### src/rtl/pipeline_types.sv
// Shared types for the WS2812 decode pipeline: decoder strobes, reshaper
// forwarding, and the pixel capture stage state/outputs.
package pipeline_types;

  typedef struct packed {
    logic valid;
    logic decoded_bit;
    logic treset;
  } shift_reg_t;

  typedef struct packed {
    logic enable;
    logic decoded_bit;
  } reshaper_t;

  typedef enum logic {
    CAPTURE  = 1'b0,
    PASSTHRU = 1'b1
  } capture_state_t;

  localparam int PIXEL_DATA_MAX  = 32;
  localparam int PIXEL_INDEX_MAX = 16;

  // Widest-case view of a captured pixel, for stages that bundle the outputs
  typedef struct packed {
    logic [PIXEL_DATA_MAX-1:0]  data;
    logic [PIXEL_INDEX_MAX-1:0] index;
    logic                       valid;
  } pixel_out_t;

endpackage

### src/rtl/ws2812_pixel_capture.sv
// Captures the first NUM_PIXELS pixels of a WS2812 frame from decoded bits,
// then forwards the remaining bits downstream until the next latch/reset.
module ws2812_pixel_capture
  import pipeline_types::*;
#(
  parameter int  PIXEL_BITS = 24,
  parameter int  NUM_PIXELS = 1,
  localparam int IDX_W      = (NUM_PIXELS > 1) ? $clog2(NUM_PIXELS) : 1
) (
  input  logic                  i_clk,
  input  logic                  i_reset_n,
  input  shift_reg_t            i_shift_reg,
  output logic [PIXEL_BITS-1:0] o_pixel_data,
  output logic                  o_pixel_valid,
  output logic [IDX_W-1:0]      o_pixel_index,
  output logic                  o_frame_done,
  output reshaper_t             o_reshaper
);

  if (PIXEL_BITS != 24 && PIXEL_BITS != 32) begin : g_bad_pixel_bits
    $error("ws2812_pixel_capture: PIXEL_BITS must be 24 or 32");
  end
  if (NUM_PIXELS < 1) begin : g_bad_num_pixels
    $error("ws2812_pixel_capture: NUM_PIXELS must be at least 1");
  end

  localparam int                   BIT_W    = $clog2(PIXEL_BITS);
  localparam logic [BIT_W-1:0]     LAST_BIT = BIT_W'(PIXEL_BITS - 1);
  localparam logic [IDX_W-1:0]     LAST_PIX = IDX_W'(NUM_PIXELS - 1);

  capture_state_t        state_reg, state_next;
  logic [BIT_W-1:0]      bit_cnt_reg, bit_cnt_next;
  logic [IDX_W-1:0]      pix_cnt_reg, pix_cnt_next;
  logic [PIXEL_BITS-1:0] shift_data_reg, shift_data_next;
  logic [PIXEL_BITS-1:0] pixel_data_reg, pixel_data_next;
  logic [IDX_W-1:0]      pixel_index_reg, pixel_index_next;
  logic                  pixel_valid_reg, pixel_valid_next;
  logic                  frame_done_reg, frame_done_next;
  logic [PIXEL_BITS-1:0] shift_word;

  // First-received bit ends up at the MSB once the word is full
  assign shift_word = {shift_data_reg[PIXEL_BITS-2:0], i_shift_reg.decoded_bit};

  always_ff @(posedge i_clk or negedge i_reset_n) begin
    if (!i_reset_n) begin
      state_reg       <= CAPTURE;
      bit_cnt_reg     <= '0;
      pix_cnt_reg     <= '0;
      shift_data_reg  <= '0;
      pixel_data_reg  <= '0;
      pixel_index_reg <= '0;
      pixel_valid_reg <= 1'b0;
      frame_done_reg  <= 1'b0;
    end else begin
      state_reg       <= state_next;
      bit_cnt_reg     <= bit_cnt_next;
      pix_cnt_reg     <= pix_cnt_next;
      shift_data_reg  <= shift_data_next;
      pixel_data_reg  <= pixel_data_next;
      pixel_index_reg <= pixel_index_next;
      pixel_valid_reg <= pixel_valid_next;
      frame_done_reg  <= frame_done_next;
    end
  end

  always_comb begin
    state_next       = state_reg;
    bit_cnt_next     = bit_cnt_reg;
    pix_cnt_next     = pix_cnt_reg;
    shift_data_next  = shift_data_reg;
    pixel_data_next  = pixel_data_reg;
    pixel_index_next = pixel_index_reg;
    pixel_valid_next = 1'b0;
    frame_done_next  = 1'b0;

    // Latch/reset outranks a coincident bit, including a pixel's final bit
    if (i_shift_reg.treset) begin
      state_next      = CAPTURE;
      bit_cnt_next    = '0;
      pix_cnt_next    = '0;
      shift_data_next = '0;
    end else if (state_reg == CAPTURE && i_shift_reg.valid) begin
      shift_data_next = shift_word;
      if (bit_cnt_reg == LAST_BIT) begin
        bit_cnt_next     = '0;
        pixel_data_next  = shift_word;
        pixel_index_next = pix_cnt_reg;
        pixel_valid_next = 1'b1;
        if (pix_cnt_reg == LAST_PIX) begin
          frame_done_next = 1'b1;
          state_next      = PASSTHRU;
        end else begin
          pix_cnt_next = pix_cnt_reg + IDX_W'(1);
        end
      end else begin
        bit_cnt_next = bit_cnt_reg + BIT_W'(1);
      end
    end
  end

  assign o_pixel_data       = pixel_data_reg;
  assign o_pixel_valid      = pixel_valid_reg;
  assign o_pixel_index      = pixel_index_reg;
  assign o_frame_done       = frame_done_reg;
  assign o_reshaper.enable      = (state_reg == PASSTHRU);
  assign o_reshaper.decoded_bit = i_shift_reg.decoded_bit;

endmodule

### config.mk
export PLATFORM = ihp-sg13g2
export DESIGN_NAME = ws2812_pixel_capture
export DESIGN_NICKNAME = d
export VERILOG_FILES = /design/src/rtl/pipeline_types.sv /design/src/rtl/ws2812_pixel_capture.sv
export SDC_FILE = /design/constraint.sdc
export NUM_CORES = 1
export LEC_CHECK = 0
export BUFFER_PORTS_ARGS = -buffer_cell sg13g2_buf_1
export CAP_MARGIN = 0
export CORE_UTILIZATION = 25
export DETAILED_ROUTE_END_ITERATION = 10
export GPL_ROUTABILITY_DRIVEN = 0
export MAX_ROUTING_LAYER = Metal4
export PLACE_DENSITY = 0.49
export SYNTH_ARGS = -nofsm -noshare
export SYNTH_HDL_FRONTEND = slang
export SYNTH_SLANG_ARGS = --single-unit
### constraint.sdc
create_clock -name i_clk -period 3.05 [get_ports i_clk]
set_input_delay 0.305 -clock i_clk [delete_from_list [all_inputs] [get_ports i_clk]]
set_output_delay 0.305 -clock i_clk [all_outputs]
set_load 0.05 [all_outputs]
==> run metrics, run 1 <==
status finished clean; Cell Area, Synth 0.00404 mm2; nets 240; Placed Cells 224; Hold Fails Final Rpt 0; Fillers 1081; layout cell share with drive strength beyond 1 4.26%; hold_buf cts 0; largest net degree at the start of global routing 9; skew final 0.00652 ns; Die Area 0.0263 mm2; number of global-route vias before repair 1499; syn_nets 192; mux contribution to synthesized area 11.7%; dominant cell type by area after synthesis dfrbpq_1; final WL 6370 um; pwr dens 284 mW/mm2; Max Root-Sink Buffers 2; DRC viols 0; max reg flops 24; number of DRC markers in iteration 0 84; Hold Path Class in -> reg; synth-to-layout area growth 9.16%; Seq/Total Area, Yosys 65.4%; Post-Place Setup Slack 1.27 ns; Num Clock Sinks 54; FF-to-FF setup slack 1.49 ns; highest net fanout along the worst path 8; worst hold margin 0.269 ns; compound-cell area share of the yosys netlist 5.83%; multi-input logic area 0.00124 mm2; wire per inst 27.1 um; ranking of synthesized cells by area dfrbpq_1 65%, mux2_1 12%, nand2_1 8.4%; global-route wire length before repair 10100 um; worst skew pair latency 0.23 ns; fin crit share 51.0%; count of cell types in the netlist 21; root buffer cell buf_4; part of the power in the clock network 20.5%; Static Leakage 722 nW; ys flop type dfrbpq_1; Switching Fraction 13.9%; RSZ-0062 raised after global routing false; Reg clk slew, reported paths 0.05 ns; Util after Layout 27.9%; diodes inserted 0; register area 0.00265 mm2; Post-synth top cells 54 x dfrbpq_1, 47 x nand2_1, 26 x mux2_1, 24 x a21oi_1, 12 x buf_1; max-slew violations 0; total of max-cap violations 0; synth warn 1; Synth top area share 65.4%; total vias in the final route 1374; type of the worst setup path reg -> reg; post-detail-place hpwl 4800 um; register share of total power 76.8%; synthesized instance count 187; P_int 1.08 mW; switching pwr 0.174 mW; crit end category register; grt ovf 0; Syn Area/Cell 21.6 um2; Resized Gates After CTS 0; GRT Util Overall 4.83%; starting density of the core 25.6%; Die X 162 um; tap cells 0; Core Region 0.0158 mm2; Max H-tree Level 3; CTS tree done; Yosys reg bits 54; pins over their fanout limit 0; final non-filler cell total 235; die height 162 um; IO Count 34; Setup Total Neg Slack 0 ns; Required @ worst endpoint 3.16 ns; remaining antenna violation count after routing 0; CP arrival 1.67 ns; XOR/XNOR Fraction of Synth Area 0.718%; Comb power frac 2.7%; worst slew pin tran 0.332 ns; # port buffers 32; Slew HR 86.8%; final worst setup slack 1.49 ns; post-CTS setup buffer count 0; final setup fails 0; Tmin final 1.56 ns; drt first pass iters 4; simple logic cell fraction of the synthesized area 12.3%; Rows 33; Inserted Clock Buffers 9; Vias/cell 5.85; initial antenna violation count 0; fmax 643 MHz; main combinational cell family by area after synthesis simple AND/OR/NAND/NOR gates; most common cell in the netlist dfrbpq_1; startpoint types register; VDD IR max 3700 uV
-- layout make-up --
| type | count | area share [%] |
|---|---|---|
| tie cells | 1 | 0.164 |
| repair buffers | 52 | 8.55 |
| flip-flops and latches | 54 | 60.0 |
| clock inverters | 2 | 0.247 |
| inverters | 1 | 0.123 |
| multi-input cells | 116 | 28.0 |
| clock buffers | 9 | 2.96 |
-- cell usage in the layout, fill, tap and decap left out, drive strengths merged --
master,instances
nor3,1
dfrbpq,54
mux2,26
nand3b,2
nor2,2
xor2,1
nand3,1
tielo,1
buf,61
inv,3
nor4,1
o21ai,2
or3,1
a21oi,24
nor2b,5
nand4,1
nand2b,1
nand2,47
xnor2,1
-- stage by stage --
step                      power [mW]  instance area (um2)
after floorplan                0.992                 4040
after global placement          1.01                 4270
after detailed placement        1.01                 4270
after CTS                       1.26                 4410
after global routing            1.29                 4410
final                           1.25                 4410
-- critical path: stages, from the launching register on --
cell and delay [ns]:
dfrbpq_1 0.21, nand2b_1 0.17, nor4_2 0.34, buf_1 0.26, buf_1 0.25, mux2_1 0.20
-- cell families after synthesis --
kind of cell / count (synthesis)
simple gates: 62
flops: 54
compound gates: 26
mux: 26
buf+inv: 16
xor+xnor: 2
other cells: 1
-- routing by layer --
metal | wire length, um | global-route usage (%) | share of wire [%]
Metal3 | 2980 | 5.80 | 47
Metal5 | 0 | - | 0
Metal2 | 3380 | 8.40 | 53
Metal4 | 8 | 0 | 0.13
-- power groups by stage --
stage               Clock, mW  Combinational (mW)  Sequential, mW
finish                  0.257              0.0332           0.962
detailed placement          0              0.0345           0.975
floorplan                   0              0.0159           0.976
global placement            0              0.0339           0.975
global route            0.294              0.0376           0.960
CTS                     0.268              0.0345           0.961
-- final timing paths --
path | start | to | depth (start not counted)
worst min-delay path | i_shift_reg[1] | shift_data_reg[0] | 3
worst min register to register | shift_data_reg[11] | shift_data_reg[12] | 2
max in group asynchronous | i_reset_n | o_pixel_data[19] | 3
worst max-delay path | state_reg | o_pixel_data[14] | 5
worst max register to register | state_reg | o_pixel_data[14] | 5
min in group asynchronous | i_reset_n | shift_data_reg[6] | 1
Note: power is estimated with default switching activity, not from simulation.
==> run 2, diff against run 1 <==
--- a/config.mk
+++ b/config.mk
@@ -5,13 +5,14 @@
 export SDC_FILE = /design/constraint.sdc
 export NUM_CORES = 1
 export LEC_CHECK = 0
+export ABC_AREA = 1
 export BUFFER_PORTS_ARGS = -buffer_cell sg13g2_buf_1
 export CAP_MARGIN = 0
 export CORE_UTILIZATION = 25
 export DETAILED_ROUTE_END_ITERATION = 10
 export GPL_ROUTABILITY_DRIVEN = 0
 export MAX_ROUTING_LAYER = Metal4
-export PLACE_DENSITY = 0.49
+export PLACE_DENSITY = 0.5
 export SYNTH_ARGS = -nofsm -noshare
 export SYNTH_HDL_FRONTEND = slang
 export SYNTH_SLANG_ARGS = --single-unit
==> constraint.sdc (replaced) <==
create_clock -name i_clk -period 1.4 [get_ports i_clk]
set_input_delay 0.14 -clock i_clk [delete_from_list [all_inputs] [get_ports i_clk]]
set_output_delay 0.14 -clock i_clk [all_outputs]
set_load 0.05 [all_outputs]
==> run 2 against run 1 <==
  * Synthesized cell count is 29% higher
  * Critical endpoint is now o_pixel_data[8]
  * Fmax is 33% higher
  * Largest cell class unchanged
  * Wire length is 14% higher
  * Critical path type unchanged
  * Die area is 1.7% higher
==> run metrics, run 2 <==
status finished clean; tap cells 0; synth-to-layout area growth 12.4%; diodes inserted 0; Num Clock Sinks 54; final non-filler cell total 299; wire per inst 24.2 um; cell breakdown of the critical path nand2_2, nor3_2, buf_1, buf_1, nand3_1, nand2_1; Setup crit end o_pixel_data[8]; Core Region 0.0160 mm2; global-route wire length before repair 11600 um; startpoint types register; worst hold margin 0.102 ns; type of the worst setup path reg -> reg; Cell Area, Synth 0.00413 mm2; Fillers 1103; CTS tree done; Resized Gates After CTS 0; skew final 0.00735 ns; fmax 858 MHz; Util after Layout 29.0%; Required @ worst endpoint 1.52 ns; synthesized instance count 242; final WL 7230 um; GRT Util Overall 5.34%; ranking of synthesized cells by area dfrbpq_1 64%, nand2_1 13%, nand3_1 7.9%; ys flop type dfrbpq_1; Max H-tree Level 3; IO Count 34; Power, Total 2.73 mW; hold_buf cts 0; number of DRC markers in iteration 0 104; Rows 33; RSZ-0062 raised after global routing false; post-detail-place hpwl 5550 um; P_int 2.35 mW; most common cell in the netlist nand2_1; count of cell types in the netlist 15; highest net fanout along the worst path 8; syn_nets 247; worst slew pin tran 0.231 ns; post-CTS setup buffer count 0; dominant cell type by area after synthesis dfrbpq_1; Vias/cell 5.69; final worst setup slack 0.234 ns; nets 304; # port buffers 32; CP Launch Point bit_cnt_reg[0]; drt first pass iters 4; Placed Instance Area 0.00450 mm2; largest net degree at the start of global routing 9; commonest non-fill, non-tap cells in the layout 76 x nand2_1, 54 x dfrbpq_1, 53 x buf_1; Synth top area share 64.1%; Max stage delay cell, worst path dfrbpq_1; worst skew pair latency 0.23 ns; VDD IR max 15900 uV; r2r worst-path depth 6; die height 164 um; Setup Total Neg Slack 0 ns; fin crit share 83.3%; switching pwr 0.384 mW; Yosys reg bits 54; commonest non-fill, non-tap cell in the layout nand2_1; DRC viols 0; total vias in the final route 1701; pins over their fanout limit 0; final setup fails 0; Die X 164 um; starting density of the core 25.8%; Inserted Clock Buffers 9; Post-Place Setup Slack 0.243 ns; pwr dens 589 mW/mm2; initial antenna violation count 0; CP arrival 1.28 ns; Top cell by count, worst path buf_1; total of max-cap violations 0; root buffer cell buf_4; Static Leakage 716 nW; Post-synth top cells 76 x nand2_1, 54 x dfrbpq_1, 36 x nand3_1, 26 x o21ai_1, 20 x inv_1; layout cell share with drive strength beyond 1 7.02%; max-slew violations 0; number of global-route vias before repair 1903; max reg flops 24; fin area 0.00464 mm2; Reg clk slew, reported paths 0.05 ns; crit end category register; Critical R2R Capture o_pixel_data[8]; Max Root-Sink Buffers 2; Hold Path Class in -> reg; Reg-to-Reg Start bit_cnt_reg[0]; part of the power in the clock network 20.6%; Switching Fraction 14.0%; Slew HR 90.8%; remaining antenna violation count after routing 0; Seq/Total Area, Yosys 64.1%; Tmin final 1.17 ns; FF-to-FF setup slack 0.23 ns; Die Area 0.0267 mm2; register share of total power 76.5%; grt ovf 0; Slowest Stage Delay on Critical Path 0.23 ns; Comb power frac 2.9%; Placed Cells 288; Syn Area/Cell 17.1 um2; Hold Fails Final Rpt 0; synth warn 1
==> run 2: cell count changes after synthesis, moves of 5 or more <==
cell,before,now
a21oi_1,24,0
inv_1,1,20
mux2_1,26,0
nand2_1,47,76
nand3_1,1,36
nor2b_1,5,0
o21ai_1,2,26
==> run 2: how the worst min path moves through the flow <==
stage / start / to / slack (ns) / depth (start not counted)
6_report: i_shift_reg[0] / state_reg / 0.10 / 2
5_1_grt: i_shift_reg[0] / state_reg / 0.1 / 2
4_1_cts: i_shift_reg[0] / state_reg / 0.1 / 2
3_5_place_dp: o_pixel_data[21] / o_pixel_data[21] / 0.28 / 2
3_3_place_gp: o_pixel_data[11] / o_pixel_data[11] / 0.28 / 2
2_1_floorplan: i_shift_reg[0] / state_reg / 0.22 / 1
==> run 2: logic make-up after synthesis <==
logic type             after synthesis  share of synthesized area [%]
other                                1                          0.176
buffers and inverters               35                           5.36
and+or+nand+nor                    125                           24.4
DFF                                 54                           64.1
AOI/OAI and AO/OA                   27                           5.97
==> run 2: layer usage <==
| metal | vias up | wire [um] | GRT usage, % |
|---|---|---|---|
| Metal2 | 757 | 3800 | 8.96 |
| Metal1 | 930 | - | - |
| Metal4 | 0 | 64 | 0 |
| Metal5 | - | 0 | - |
| Metal3 | 14 | 3360 | 6.66 |
==> run 2: worst max-delay path, delay by kind of cell, from the launching register on <==
family	cells	cell delay [ns]
AND/OR/NAND/NOR	4	0.43
flip-flops	1	0.23
buffers and inverters	2	0.39
==> run 2: power groups by stage <==
stage / Combinational [mW] / Sequential (mW) / Clock, mW
global route: 0.0882 / 2.09 / 0.634
floorplan: 0.0311 / 2.12 / 0
detailed placement: 0.0791 / 2.12 / 0
finish: 0.0782 / 2.09 / 0.563
CTS: 0.0798 / 2.09 / 0.586
global placement: 0.0794 / 2.12 / 0
==> run 2: cell type report <==
class                           count  area, um2  share of cell area, %
Clock buffer                        9        131                   2.81
Clock inverter                      2       10.9                  0.235
Inverter                           20        109                   2.35
Multi-Input combinational cell    152       1260                   27.1
Sequential cell                    54       2650                   57.0
Tie cell                            1       7.26                  0.156
Timing Repair Buffer               61        483                   10.4
==> run 3, diff against run 2 <==
--- a/config.mk
+++ b/config.mk
@@ -5,14 +5,14 @@
 export SDC_FILE = /design/constraint.sdc
 export NUM_CORES = 1
 export LEC_CHECK = 0
-export ABC_AREA = 1
+export ABC_AREA = 0
 export BUFFER_PORTS_ARGS = -buffer_cell sg13g2_buf_1
 export CAP_MARGIN = 0
 export CORE_UTILIZATION = 25
 export DETAILED_ROUTE_END_ITERATION = 10
 export GPL_ROUTABILITY_DRIVEN = 0
 export MAX_ROUTING_LAYER = Metal4
-export PLACE_DENSITY = 0.5
+export PLACE_DENSITY = 0.49
 export SYNTH_ARGS = -nofsm -noshare
 export SYNTH_HDL_FRONTEND = slang
 export SYNTH_SLANG_ARGS = --single-unit
==> constraint.sdc (replaced) <==
create_clock -name i_clk -period 1.11 [get_ports i_clk]
set_input_delay 0.111 -clock i_clk [delete_from_list [all_inputs] [get_ports i_clk]]
set_output_delay 0.111 -clock i_clk [all_outputs]
set_load 0.05 [all_outputs]
==> run 3 against run 2 <==
  * Global-route usage is 0.42 points lower
  * Total power is 26% higher
  * Clock power up 25%
  * Die area is 1.7% lower
  * Fmax rose by 11%
  * Sequential power is 26% higher
  * Clock-buffer cell count did not move
  * Flip-flop and latch count is the same
  * Wire length is 12% lower
  * Register-to-register slack worse by 0.18 ns
  * Combinational power grew 34%
  * Cell count is 18% lower
  * Critical path type unchanged
==> run metrics, run 3 (synthesis gave the netlist of run 1 again) <==
status finished clean; starting density of the core 25.6%; Num Clock Sinks 54; skew final 0.00318 ns; commonest non-fill, non-tap cells in the layout 54 x dfrbpq_1, 52 x buf_1, 47 x nand2_1; drt first pass iters 4; HP Start i_shift_reg[0]; Hold Fails Final Rpt 0; Fillers 1074; Tmin final 1.05 ns; Rows 33; grt ovf 0; Placed Cells 233; final setup fails 0; Inserted Clock Buffers 9; worst skew pair latency 0.23 ns; post-detail-place hpwl 4770 um; CP arrival 1.18 ns; hold_buf cts 0; final WL 6340 um; pwr dens 760 mW/mm2; VDD IR max 15400 uV; total of max-cap violations 0; initial antenna violation count 0; multi-input logic area 0.00124 mm2; Reg clk slew, reported paths 0.05 ns; r2r worst-path depth 5; fin crit share 95.0%; Die Area 0.0263 mm2; # port buffers 32; number of DRC markers in iteration 0 66; FF-to-FF setup slack 0.06 ns; crit end category register; worst slew pin tran 0.225 ns; Critical R2R Capture o_pixel_data[5]; Core Region 0.0158 mm2; remaining antenna violation count after routing 0; max reg flops 24; Util after Layout 28.7%; pins over their fanout limit 0; type of the worst setup path reg -> reg; Static Leakage 717 nW; startpoint types register; largest net degree at the start of global routing 9; DRC viols 0; Slew HR 91.0%; Hold Path Class in -> reg; Vias/cell 5.96; wire per inst 26.0 um; final non-filler cell total 244; root buffer cell buf_4; Max H-tree Level 3; GRT Util Overall 4.92%; IO Count 34; highest net fanout along the worst path 8; total vias in the final route 1455; Reg-to-Reg Start bit_cnt_reg[4]; synth-to-layout area growth 12.2%; tap cells 0; global-route wire length before repair 10400 um; Worst Hold Depth 2; fmax 948 MHz; register area 0.00265 mm2; number of global-route vias before repair 1638; Required @ worst endpoint 1.23 ns; Max Root-Sink Buffers 2; CTS tree done; die height 162 um; layout cell share with drive strength beyond 1 7.79%; RSZ-0062 raised after global routing true; commonest non-fill, non-tap cell in the layout dfrbpq_1; Die X 162 um; worst hold endpoint bit_cnt_reg[1]; nets 249; max-slew violations 0; diodes inserted 0
run 3: layout make-up:
type | instances | area share (%)
Timing Repair Buffer | 61 | 11.0
Clock buffer | 9 | 2.88
Sequential cell | 54 | 58.3
Clock inverter | 2 | 0.240
Multi-Input combinational cell | 116 | 27.3
Inverter | 1 | 0.120
Tie cell | 1 | 0.160
run 3: critical path, cell delays in order (launching register included):
cell and delay [ns]:
dfrbpq_1 0.22, nand3b_1 0.14, nor4_2 0.14, buf_4 0.18, buf_1 0.10, mux2_1 0.16
run 3: how the worst max path moves through the flow:
stage | cells past startpoint | endpoint | startpoint | slack (ns)
after global routing | 5 | o_pixel_data[5] | bit_cnt_reg[4] | -0.03
after global placement | 7 | shift_data_reg[15] | i_shift_reg[2] | 0.05
after floorplan | 5 | o_pixel_data[0] | state_reg | -0.07
final | 5 | o_pixel_data[5] | bit_cnt_reg[4] | 0.06
after CTS | 6 | shift_data_reg[21] | state_reg | 0.03
after detailed placement | 7 | shift_data_reg[15] | i_shift_reg[2] | 0.04
run 3: power breakdown:
| group | switching (mW) | internal [mW] | total (mW) |
|---|---|---|---|
| Combinational | 0.0773 | 0.0276 | 0.105 |
| Sequential | 0.00405 | 2.63 | 2.64 |
| Clock | 0.396 | 0.304 | 0.701 |
| Total | 0.477 | 2.97 | 3.44 |
run 3: stage by stage:
step           setup WS, ns  hold slack [ns]  area (um2)  power (mW)  TNS, ns
3_3_place_gp         0.0536            0.296        4390        2.78        0
2_1_floorplan       -0.0667            0.208        4040        2.73    -1.25
3_5_place_dp         0.0398            0.296        4390        2.78        0
4_1_cts              0.0293           0.0387        4530        3.47        0
5_1_grt             -0.0314           0.0285        4530        3.55   -0.317
6_report             0.0556           0.0507        4530        3.44        0
run 3: layer usage:
layer   up-vias  part of all wire [%]  GRT usage, %  wire length [um]
Metal2      671                    49          8.04              3130
Metal3        4                    50          6.31              3180
Metal5        -                     0             -                 0
Metal4        0                  0.47             0                30
Metal1      780                     -             -                 -
run 3: what timing repair did:
| action | CTS | global route |
|---|---|---|
| endpoints found under the setup margin | 0 | 26 |
| gates resized for setup | 0 | 2 |
| setup buffers | 0 | 0 |
| hold endpoints to repair | 0 | 0 |
